File: src/rtl/vga_timing_gen_if.sv
// vga_timing_gen_if
//   Raster timing bundle between the VGA timing generator (master) and the
//   pattern controller (slave).
//   Signals:
//     mode       controller -> generator  requested timing, 0=640x480, 1=1440x900(h/4)
//     o_hpos     generator -> controller  horizontal counter
//     o_vpos     generator -> controller  vertical counter
//     o_hsync    generator -> controller  horizontal sync at the active mode's polarity
//     o_vsync    generator -> controller  vertical sync at the active mode's polarity
//     o_hblank   generator -> controller  horizontal blanking
//     o_vblank   generator -> controller  vertical blanking
//     o_visible  generator -> controller  pixel is inside the visible area
//     o_hmax     generator -> controller  last pixel of the line
//     o_vmax     generator -> controller  last line of the frame
//     o_mode     generator -> controller  timing mode currently in effect
interface vga_timing_gen_if;
    logic       mode;
    logic [9:0] o_hpos;
    logic [9:0] o_vpos;
    logic       o_hsync;
    logic       o_vsync;
    logic       o_hblank;
    logic       o_vblank;
    logic       o_visible;
    logic       o_hmax;
    logic       o_vmax;
    logic       o_mode;

    modport master (
        input  mode,
        output o_hpos, o_vpos, o_hsync, o_vsync, o_hblank, o_vblank,
               o_visible, o_hmax, o_vmax, o_mode
    );

    modport slave (
        output mode,
        input  o_hpos, o_vpos, o_hsync, o_vsync, o_hblank, o_vblank,
               o_visible, o_hmax, o_vmax, o_mode
    );
endinterface

File: src/rtl/vga_timing_gen.sv
// vga_timing_gen
//   Free-running VGA raster timing generator. Walks the pixel position one step
//   per clock and decodes sync, blanking, visible and end-of-line/frame flags
//   for either 640x480@60 or 1440x900@60 at quarter horizontal resolution.
//   Ports:
//     clk    pixel clock
//     rst_n  asynchronous active-low reset
//     vga    timing bundle (master side): mode in; o_hpos, o_vpos, o_hsync,
//            o_vsync, o_hblank, o_vblank, o_visible, o_hmax, o_vmax, o_mode out
//   Parameter:
//     REG_OUT  1: flags registered from next-state counters; 0: decoded
//              combinationally from the current counters. Same cycle alignment.
module vga_timing_gen #(
    parameter bit REG_OUT = 1'b1
) (
    input  logic               clk,
    input  logic               rst_n,
    vga_timing_gen_if.master   vga
);

    // Mode 0: 640x480@60
    localparam logic [9:0] M0_HVIS  = 10'd640;
    localparam logic [9:0] M0_HS0   = 10'd656;
    localparam logic [9:0] M0_HS1   = 10'd752;
    localparam logic [9:0] M0_HLAST = 10'd799;
    localparam logic [9:0] M0_VVIS  = 10'd480;
    localparam logic [9:0] M0_VS0   = 10'd490;
    localparam logic [9:0] M0_VS1   = 10'd492;
    localparam logic [9:0] M0_VLAST = 10'd524;
    // Mode 1: 1440x900@60, horizontal divided by 4
    localparam logic [9:0] M1_HVIS  = 10'd360;
    localparam logic [9:0] M1_HS0   = 10'd380;
    localparam logic [9:0] M1_HS1   = 10'd418;
    localparam logic [9:0] M1_HLAST = 10'd475;
    localparam logic [9:0] M1_VVIS  = 10'd900;
    localparam logic [9:0] M1_VS0   = 10'd901;
    localparam logic [9:0] M1_VS1   = 10'd904;
    localparam logic [9:0] M1_VLAST = 10'd931;

    typedef struct packed {
        logic hsync;
        logic vsync;
        logic hblank;
        logic vblank;
        logic visible;
        logic hmax;
        logic vmax;
    } flags_t;

    // Flag decode for a given mode and position. Both sync pulses are
    // active-low in mode 0; mode 1 has a negative hsync and positive vsync.
    function automatic flags_t decode(input logic m, input logic [9:0] h, input logic [9:0] v);
        logic [9:0] hvis, hs0, hs1, hlast, vvis, vs0, vs1, vlast;
        logic       vneg;
        flags_t     f;
        if (m) begin
            hvis = M1_HVIS; hs0 = M1_HS0; hs1 = M1_HS1; hlast = M1_HLAST;
            vvis = M1_VVIS; vs0 = M1_VS0; vs1 = M1_VS1; vlast = M1_VLAST;
            vneg = 1'b0;
        end else begin
            hvis = M0_HVIS; hs0 = M0_HS0; hs1 = M0_HS1; hlast = M0_HLAST;
            vvis = M0_VVIS; vs0 = M0_VS0; vs1 = M0_VS1; vlast = M0_VLAST;
            vneg = 1'b1;
        end
        f.hblank  = (h >= hvis);
        f.vblank  = (v >= vvis);
        f.visible = ~f.hblank & ~f.vblank;
        f.hmax    = (h == hlast);
        f.vmax    = (v == vlast);
        f.hsync   = ~((h >= hs0) && (h < hs1));
        f.vsync   = ((v >= vs0) && (v < vs1)) ^ vneg;
        return f;
    endfunction

    logic [9:0] hpos_q, vpos_q, hpos_d, vpos_d;
    logic       mode_q, mode_d;
    logic       at_hmax, at_vmax;
    flags_t     flags;

    // Next position. The requested mode is only taken at the frame wrap, where
    // both counters return to zero, so a new mode never sees an out-of-range count.
    always_comb begin
        at_hmax = (hpos_q == (mode_q ? M1_HLAST : M0_HLAST));
        at_vmax = (vpos_q == (mode_q ? M1_VLAST : M0_VLAST));
        hpos_d  = at_hmax ? 10'd0 : hpos_q + 10'd1;
        vpos_d  = vpos_q;
        if (at_hmax) begin
            vpos_d = at_vmax ? 10'd0 : vpos_q + 10'd1;
        end
        mode_d  = (at_hmax && at_vmax) ? vga.mode : mode_q;
    end

    always_ff @(posedge clk or negedge rst_n) begin
        if (!rst_n) begin
            hpos_q <= 10'd0;
            vpos_q <= 10'd0;
            mode_q <= 1'b0;
        end else begin
            hpos_q <= hpos_d;
            vpos_q <= vpos_d;
            mode_q <= mode_d;
        end
    end

    generate
        if (REG_OUT) begin : g_reg_flags
            flags_t flags_q;
            // Decoding the next-state counters with the next-state mode keeps the
            // registered flags aligned with the counters they are clocked alongside,
            // including on the edge where the mode switches.
            always_ff @(posedge clk or negedge rst_n) begin
                if (!rst_n) begin
                    flags_q <= decode(1'b0, 10'd0, 10'd0);
                end else begin
                    flags_q <= decode(mode_d, hpos_d, vpos_d);
                end
            end
            assign flags = flags_q;
        end else begin : g_comb_flags
            assign flags = decode(mode_q, hpos_q, vpos_q);
        end
    endgenerate

    assign vga.o_hpos    = hpos_q;
    assign vga.o_vpos    = vpos_q;
    assign vga.o_mode    = mode_q;
    assign vga.o_hsync   = flags.hsync;
    assign vga.o_vsync   = flags.vsync;
    assign vga.o_hblank  = flags.hblank;
    assign vga.o_vblank  = flags.vblank;
    assign vga.o_visible = flags.visible;
    assign vga.o_hmax    = flags.hmax;
    assign vga.o_vmax    = flags.vmax;

endmodule

File: src/flat_wrapper.sv
// flat-port wrapper written by rule: the top's interface ports become plain ports
module vga_timing_gen_flat 
#(
    parameter bit REG_OUT = 1'b1
)
  (clk, rst_n, vga_mode, vga_o_hpos, vga_o_vpos, vga_o_hsync, vga_o_vsync, vga_o_hblank, vga_o_vblank, vga_o_visible, vga_o_hmax, vga_o_vmax, vga_o_mode);
  vga_timing_gen_if vga_i ();
  input  logic clk;
  input  logic rst_n;
  input wire logic [$bits(vga_i.mode)-1:0] vga_mode;
  output wire logic [$bits(vga_i.o_hpos)-1:0] vga_o_hpos;
  output wire logic [$bits(vga_i.o_vpos)-1:0] vga_o_vpos;
  output wire logic [$bits(vga_i.o_hsync)-1:0] vga_o_hsync;
  output wire logic [$bits(vga_i.o_vsync)-1:0] vga_o_vsync;
  output wire logic [$bits(vga_i.o_hblank)-1:0] vga_o_hblank;
  output wire logic [$bits(vga_i.o_vblank)-1:0] vga_o_vblank;
  output wire logic [$bits(vga_i.o_visible)-1:0] vga_o_visible;
  output wire logic [$bits(vga_i.o_hmax)-1:0] vga_o_hmax;
  output wire logic [$bits(vga_i.o_vmax)-1:0] vga_o_vmax;
  output wire logic [$bits(vga_i.o_mode)-1:0] vga_o_mode;
  assign vga_i.mode = vga_mode;
  assign vga_o_hpos = vga_i.o_hpos;
  assign vga_o_vpos = vga_i.o_vpos;
  assign vga_o_hsync = vga_i.o_hsync;
  assign vga_o_vsync = vga_i.o_vsync;
  assign vga_o_hblank = vga_i.o_hblank;
  assign vga_o_vblank = vga_i.o_vblank;
  assign vga_o_visible = vga_i.o_visible;
  assign vga_o_hmax = vga_i.o_hmax;
  assign vga_o_vmax = vga_i.o_vmax;
  assign vga_o_mode = vga_i.o_mode;
  vga_timing_gen #(.REG_OUT(REG_OUT)) u_core (.clk(clk), .rst_n(rst_n), .vga(vga_i));
endmodule
File: config.mk
export PLATFORM = ihp-sg13g2
export DESIGN_NAME = vga_timing_gen_flat
export DESIGN_NICKNAME = d
export VERILOG_FILES = /design/src/rtl/vga_timing_gen_if.sv /design/src/rtl/vga_timing_gen.sv /design/src/flat_wrapper.sv
export SDC_FILE = /design/constraint.sdc
export NUM_CORES = 1
export LEC_CHECK = 0
export ABC_CLOCK_PERIOD_IN_PS = 2200
export BUFFER_PORTS_ARGS = -buffer_cell sg13g2_buf_4
export CAP_MARGIN = 20
export CELL_PAD_IN_SITES_DETAIL_PLACEMENT = 1
export CELL_PAD_IN_SITES_GLOBAL_PLACEMENT = 2
export CORE_ASPECT_RATIO = 1.75
export CORE_UTILIZATION = 37
export CTS_BUF_LIST = sg13g2_buf_16
export CTS_CLUSTER_SIZE = 6
export DETAILED_ROUTE_END_ITERATION = 16
export GPL_TIMING_DRIVEN = 0
export HOLD_SLACK_MARGIN = 0.06
export PLACE_DENSITY_LB_ADDON = 0.1
export SLEW_MARGIN = 0
export SYNTH_ARGS = -nofsm -noshare
export SYNTH_HDL_FRONTEND = slang
export SYNTH_SLANG_ARGS = --single-unit
File: constraint.sdc
create_clock -name clk -period 2.2 [get_ports clk]
set_clock_uncertainty 0.05 [all_clocks]
set_input_delay 0.22 -clock clk [delete_from_list [all_inputs] [get_ports clk]]
set_output_delay 0.22 -clock clk [all_outputs]
set_load 0.005 [all_outputs]
# Word level (Yosys, flattened, before mapping)
# Cells that the tools add are included.
[word_totals] ff_bits=28 word_cells=45 inputBits=3
[op_classes] order_cmp=6 n_bitwise=5 n_eq_ne=4 n_reduce_logical=3 muxes=15 addsub=2
[ops] operator="$mux 10" count=11
[ops] operator="$eq 10x10->1" count=4
[ops] operator="$ge 10x10->1" count=4
[ops] operator="$add 10x1->10 const B" count=2
[ops] operator="$lt 10x10->1" count=2
[ops] operator="$mux 9" count=2
[ops] operator="$logic_and 1x1->1" count=3
[ops] operator="$not 1->1" count=3
[ops] operator="$mux 1" count=2
[ops] operator="$and 1x1->1" count=1
[ops] operator="$xor 1x1->1" count=1

# Depth between registers and ports, before layout
[depth] ltp_word=8 ltp_mapped=11

# Worst setup path after synthesis
# No wires, ideal clock.
[synth_timing] kind="flip-flop to flip-flop" startpoint="register u_core.mode_q, in the netlist u_core.vga.o_mode" endpoint="register u_core.g_reg_flags.flags_q, in the netlist u_core.vga.o_vsync" n_path_buf=0 arrival_time_ns=1.371 slack_ns=0.655 stages_incl_launch_ff=9 path_cell_list="dfrbpq_1 -> nor4_2 -> nand4_1 -> a21oi_2 -> and3_1 -> nor2_2 -> mux2_1 -> and4_1 -> or4_1"
[synth_via] elab_chain_len=8 word_cells_on_any_way=15
[synth_rtl] item="start, declared" line="vga_timing_gen.sv:76" rtl="logic mode_q, mode_d;"
[synth_rtl] item="start signal, assigned" line="vga_timing_gen.sv:101" rtl="mode_q <= mode_d;"
[synth_rtl] item="$mux 10 or $mux 9 (tied branches)" line="vga_timing_gen.sv:83, vga_timing_gen.sv:84"
[synth_rtl] item="$eq 10x10->1 (on tied branches)" line="vga_timing_gen.sv:83, vga_timing_gen.sv:84"
[synth_rtl] item="$logic_and 1x1->1" line="vga_timing_gen.sv:90" rtl="mode_d = (at_hmax && at_vmax) ? vga.mode : mode_q;"
[synth_rtl] item="$mux 1" line="vga_timing_gen.sv:90"
[synth_rtl] item="$mux 10" line="vga_timing_gen.sv:56" rtl="if (m) begin"
[synth_rtl] item="$ge 10x10->1 or $lt 10x10->1 (tied branches)" line="vga_timing_gen.sv:71" rtl="f.vsync = ((v >= vs0) && (v < vs1)) ^ vneg;"
[synth_rtl] item="$logic_and 1x1->1" line="vga_timing_gen.sv:71"
[synth_rtl] item="$xor 1x1->1 (*)" line="vga_timing_gen.sv:71"
[synth_rtl] item="end signal, assigned" line="vga_timing_gen.sv:113" rtl="flags_q <= decode(1'b0, 10'd0, 10'd0);"
[synth_rtl] item="end signal, assigned" line="vga_timing_gen.sv:115" rtl="flags_q <= decode(mode_d, hpos_d, vpos_d);"
[synth_rtl] item="end, declared" line="vga_timing_gen.sv:107" rtl="flags_t flags_q;"
# Mark *: on every way between the ends. The rest lies on a longest branch, timed or not.

# Worst setup path after layout
[layout_timing] startpoint="register u_core.hpos_q[3], in the netlist u_core.vga.o_hpos[3]" endpoint="register u_core.g_reg_flags.flags_q, in the netlist u_core.vga.o_vmax"
[layout_via] word_cells_on_any_way=6
[layout_rtl] item="start, declared" line="vga_timing_gen.sv:75" rtl="logic [9:0] hpos_q, vpos_q, hpos_d, vpos_d;"
[layout_rtl] item="start signal, assigned" line="vga_timing_gen.sv:99" rtl="hpos_q <= hpos_d;"
[layout_rtl] item="$eq 10x10->1" line="vga_timing_gen.sv:83" rtl="at_hmax = (hpos_q == (mode_q ? M1_HLAST : M0_HLAST));"
[layout_rtl] item="$mux 10" line="vga_timing_gen.sv:87" rtl="if (at_hmax) begin"
[layout_rtl] item="named net u_core.vpos_d[5]" line="vga_timing_gen.sv:75"
[layout_rtl] item="$eq 10x10->1" line="vga_timing_gen.sv:69" rtl="f.vmax = (v == vlast);"
# The timed path passes the listed nets, and every way through them passes these cells.

==> impl_metrics.py <==
metrics = {
    "run_status": {
        "status": "finished clean",
    },
    "floorplan": {
        "die_w_um": 105,
        "floorplan.die.height_um": 157,
        "core_region_area_um2": 8100,
        "start_util_pct": 38.6,
        "pin_count": 31,
        "fp.dieArea_um2": 16400,
        "row_count": 31,
        "n_tap_cell": 0,
    },
    "sta": {
        "timing.slew.headroom_pct": 86.0,
        "setup-violations-final": 0,
        "timing.final.crit_share_pct": 88.4,
        "number_of_max_fanout_violations_in_the_final_report": 0,
        "timing.final.ws_setup_ps": 255,
        "finalWorstPathRequiredPeriod_ps": 1940,
        "final-max-slew-violation-count": 0,
        "worst_margin_pin_slew_ps": 351,
        "holdWs_ps": 278,
        "rsz0062_at_grt": "no",
        "max_clock_freq_mhz": 514,
        "finalHoldViolations": 0,
    },
    "clocking": {
        "ctsRootBufferMaster": "sg13g2_buf_16",
        "clk_transition_reported_paths_ps": 20,
        "clock_sinks": 28,
        "tritoncts": "built",
        "cts_buffers": 5,
        "worstSkewPairLatency_ps": 140,
        "htree_levels": 2,
        "postCtsHoldBufs": 0,
        "cts-root-to-sink-buffers": 2,
    },
    "hold_path": {
        "worst_hold_path_type": "reg2reg",
    },
    "route": {
        "final_antenna_net_count": 0,
        "detail_route.wirelength.metal2_mm": 4.82,
        "routed_wl_mm": 7.61,
        "detail_route.iter0.violations": 138,
        "drt_drc_violations_left": 0,
        "detailroute.via_count": 1679,
        "drt_pre_antenna_iters": 4,
        "detail_route.vias_per_cell": 6.74,
        "metal4RoutedLength_um": 233,
        "metal3_wirelength_mm": 2.55,
        "avgRoutedWirePerCell_um": 30.5,
    },
    "finish": {
        "finish.utilization_pct": 47.8,
        "layout.filler_cells": 555,
        "leading_cell_type_in_the_layout_fill_and_taps_excluded": "sg13g2_buf_4",
        "final_layout_size_suffix_gt1_share_pct": 20.1,
        "filler_free_cell_count_of_the_finished_design": 249,
        "layout.nets": 254,
        "flow.area_growth_from_synthesis_pct": 23.9,
        "num_antenna_cells": 0,
        "final_cell_mix": "32 x sg13g2_buf_4, 28 x sg13g2_dfrbpq_1, 20 x sg13g2_nor2_1, 18 x sg13g2_nand2_1, 16 x sg13g2_inv_1",
    },
    "setup_path": {
        "timing.reg2reg.setup_slack_ps": 260,
        "cp-end-kind": "flip-flop",
        "worst_ep_arrival_ps": 1890,
        "cp_cell_sequence": "nand2_1 -> or4_1 -> a21o_1 -> buf_4 -> buf_1 -> nor2_1 -> a22oi_1 -> inv_1 -> nand3_1 -> a221oi_1",
        "setup.worst_path.class": "reg2reg",
        "critPathBufInv": 3,
        "startpoint_class": "flip-flop",
        "slowest_delay_ps": 250,
        "cp_data_required_time_ps": 2140,
        "timing.critical_path.max_delay_family": "simple AND/OR/NAND/NOR gates",
        "cp_max_fo": 8,
        "worst_path_max_delay_cell": "sg13g2_dfrbpq_1",
    },
    "yosys": {
        "yosys_top_cell_area_share_pct": 43.9,
        "synthSimpleGateAreaFrac_pct": 32.9,
        "mappedNetlistNets": 206,
        "postSynthRegisterBits": 28,
        "synthXorXnorAreaFrac_pct": 4.64,
        "synthesized_area_fraction_occupied_by_ao_oa_aoi_and_oai_cells_pct": 12.3,
        "yosys_warnings": 1,
        "largest_family_of_logic_cells_by_synthesized_area": "simple AND/OR/NAND/NOR gates",
        "synth_largest_area_cell": "sg13g2_dfrbpq_1",
        "synth_area_per_cell_um2": 15.4,
        "syn-cell-area_um2": 3130,
        "synth_mux_area_share_pct": 1.16,
        "synthTopCellsByArea": "sg13g2_dfrbpq_1 44%, sg13g2_nor2_1 4.6%, sg13g2_nand2_1 4.2%, sg13g2_o21ai_1 3.8%, sg13g2_nand4_1 3.5%",
        "yosysSeqAreaShare_pct": 43.9,
        "post_synth_num_cell_types": 33,
        "synthCells": 203,
        "ys.flop_type": "sg13g2_dfrbpq_1",
    },
    "global_routing": {
        "antenna_found_initial": 0,
        "first_global_vias": 1670,
        "grtUsageTotal_pct": 6.82,
        "grt_start_max_net_pins": 9,
        "total_overflow_reported_by_the_global_router": 0,
        "grt_pass1_wl_mm": 11.8,
    },
    "placed_design": {
        "gp_congestion": 0.456,
        "dp_cells": 242,
        "detailedPlace.worstSlack_ps": -64.2,
        "input_output_buffers": 30,
        "detailed_place_hpwl_mm": 6.18,
    },
    "power_and_ir_drop": {
        "power.share.clock_pct": 40.8,
        "vdd.ir_drop.worst_uv": 4270,
        "combinational_power_share_pct": 0.9,
        "total_switching_power_mw": 0.154,
        "design_power_total_mw": 1.17,
        "power.leakage_nw": 267,
        "pwr_density_cell_nw_per_um2": 302,
        "power.share.sequential_pct": 58.3,
        "power.switching_fraction_pct": 13.2,
        "cell_internal_pwr_mw": 1.02,
    },
    "job": {
        "cap_violations": 0,
    },
}
cell usage after synthesis, types with 3 or more instances:
cell type        instances
sg13g2_a21o_1            6
sg13g2_a21oi_1           5
sg13g2_a21oi_2           3
sg13g2_a22oi_1           8
sg13g2_and2_1            5
sg13g2_and3_1            5
sg13g2_dfrbpq_1         28
sg13g2_inv_1            16
sg13g2_nand2_1          18
sg13g2_nand2b_1          3
sg13g2_nand3_1          11
sg13g2_nand3b_1          4
sg13g2_nand4_1          10
sg13g2_nor2_1           20
sg13g2_nor2b_1           5
sg13g2_nor3_1            4
sg13g2_nor4_1            6
sg13g2_o21ai_1          13
sg13g2_or4_1             6
sg13g2_xnor2_1           5
sg13g2_xor2_1            5
worst paths after layout:
kind | from | endpoint | cells past startpoint
max | u_core.vga.o_hpos[3] | u_core.vga.o_vmax | 10
min in group asynchronous | rst_n | u_core.vga.o_hpos[3] | 2
min reg2reg | u_core.vga.o_mode | u_core.vga.o_vmax | 2
min | u_core.vga.o_mode | u_core.vga.o_vmax | 2
max reg2reg | u_core.vga.o_hpos[3] | u_core.vga.o_vmax | 10
max in group asynchronous | rst_n | u_core.vga.o_hpos[2] | 3
worst min-delay path: cells and delay by family, from the launching register on:
kind / cells / cell delay (ps)
DFF: 1 / 180
AOI/OAI and AO/OA: 1 / 70
and+or+nand+nor: 1 / 40
power by group through the flow:
stage / clock (mW) / sequential (mW) / combinational (mW)
finish: 0.478 / 0.683 / 0.0106
global route: 0.506 / 0.682 / 0.0117
CTS: 0.485 / 0.682 / 0.0110
detailed placement: 0 / 0.688 / 0.0109
global placement: 0 / 0.688 / 0.00899
floorplan: 0 / 0.688 / 0.0000216
cell families (layout without fill, tap and decap cells):
| family | Yosys count | in the layout |
|---|---|---|
| muxes | 2 | 2 |
| and+or+nand+nor | 106 | 106 |
| AOI/OAI and AO/OA | 36 | 36 |
| buffers and inverters | 21 | 67 |
| xor gates and xnor gates | 10 | 10 |
| DFF | 28 | 28 |
sequential cells by signal (all words and copies together), names as in the netlist:
signal	flops
u_core.vga.o_mode	1
u_core.vga.o_hpos	10
u_core.vga.o_vpos	10
u_core.vga.o_hblank	1
u_core.vga.o_vsync	1
u_core.vga.o_vmax	1
u_core.vga.o_hsync	1
u_core.vga.o_visible	1
u_core.vga.o_vblank	1
u_core.vga.o_hmax	1
layer usage:
metal   vias up  part of all wire, %  global-route usage (%)
Metal1      843                    -                       -
Metal2      787                   63                    21.3
Metal4        0                  3.1                       0
Metal3       49                   33                    7.74
Metal5        -                    0                       0
final cells by class:
| cell class | count | area, um2 | share of cell area, % |
|---|---|---|---|
| multi-input cells | 154 | 1600 | 41.2 |
| flip-flops and latches | 28 | 1370 | 35.4 |
| repair buffers | 41 | 521 | 13.4 |
| clock buffers | 5 | 227 | 5.85 |
| inverters | 17 | 98.0 | 2.53 |
| plain buffers | 4 | 61.7 | 1.59 |
per-stage QoR:
step | setup TNS (ps) | instance area (um2)
4_1_cts | 0 | 3860
6_report | 0 | 3880
3_5_place_dp | -97.8 | 3630
5_1_grt | 0 | 3880
2_1_floorplan | 0 | 3130
3_3_place_gp | 0 | 3560
repair_timing:
| action | 4_1_cts | 5_1_grt |
|---|---|---|
| setup buffers | 0 | 2 |
| resized for setup | 1 | 2 |
| endpoints found under the setup margin | 2 | 4 |
(Power assumes the default switching activity.)
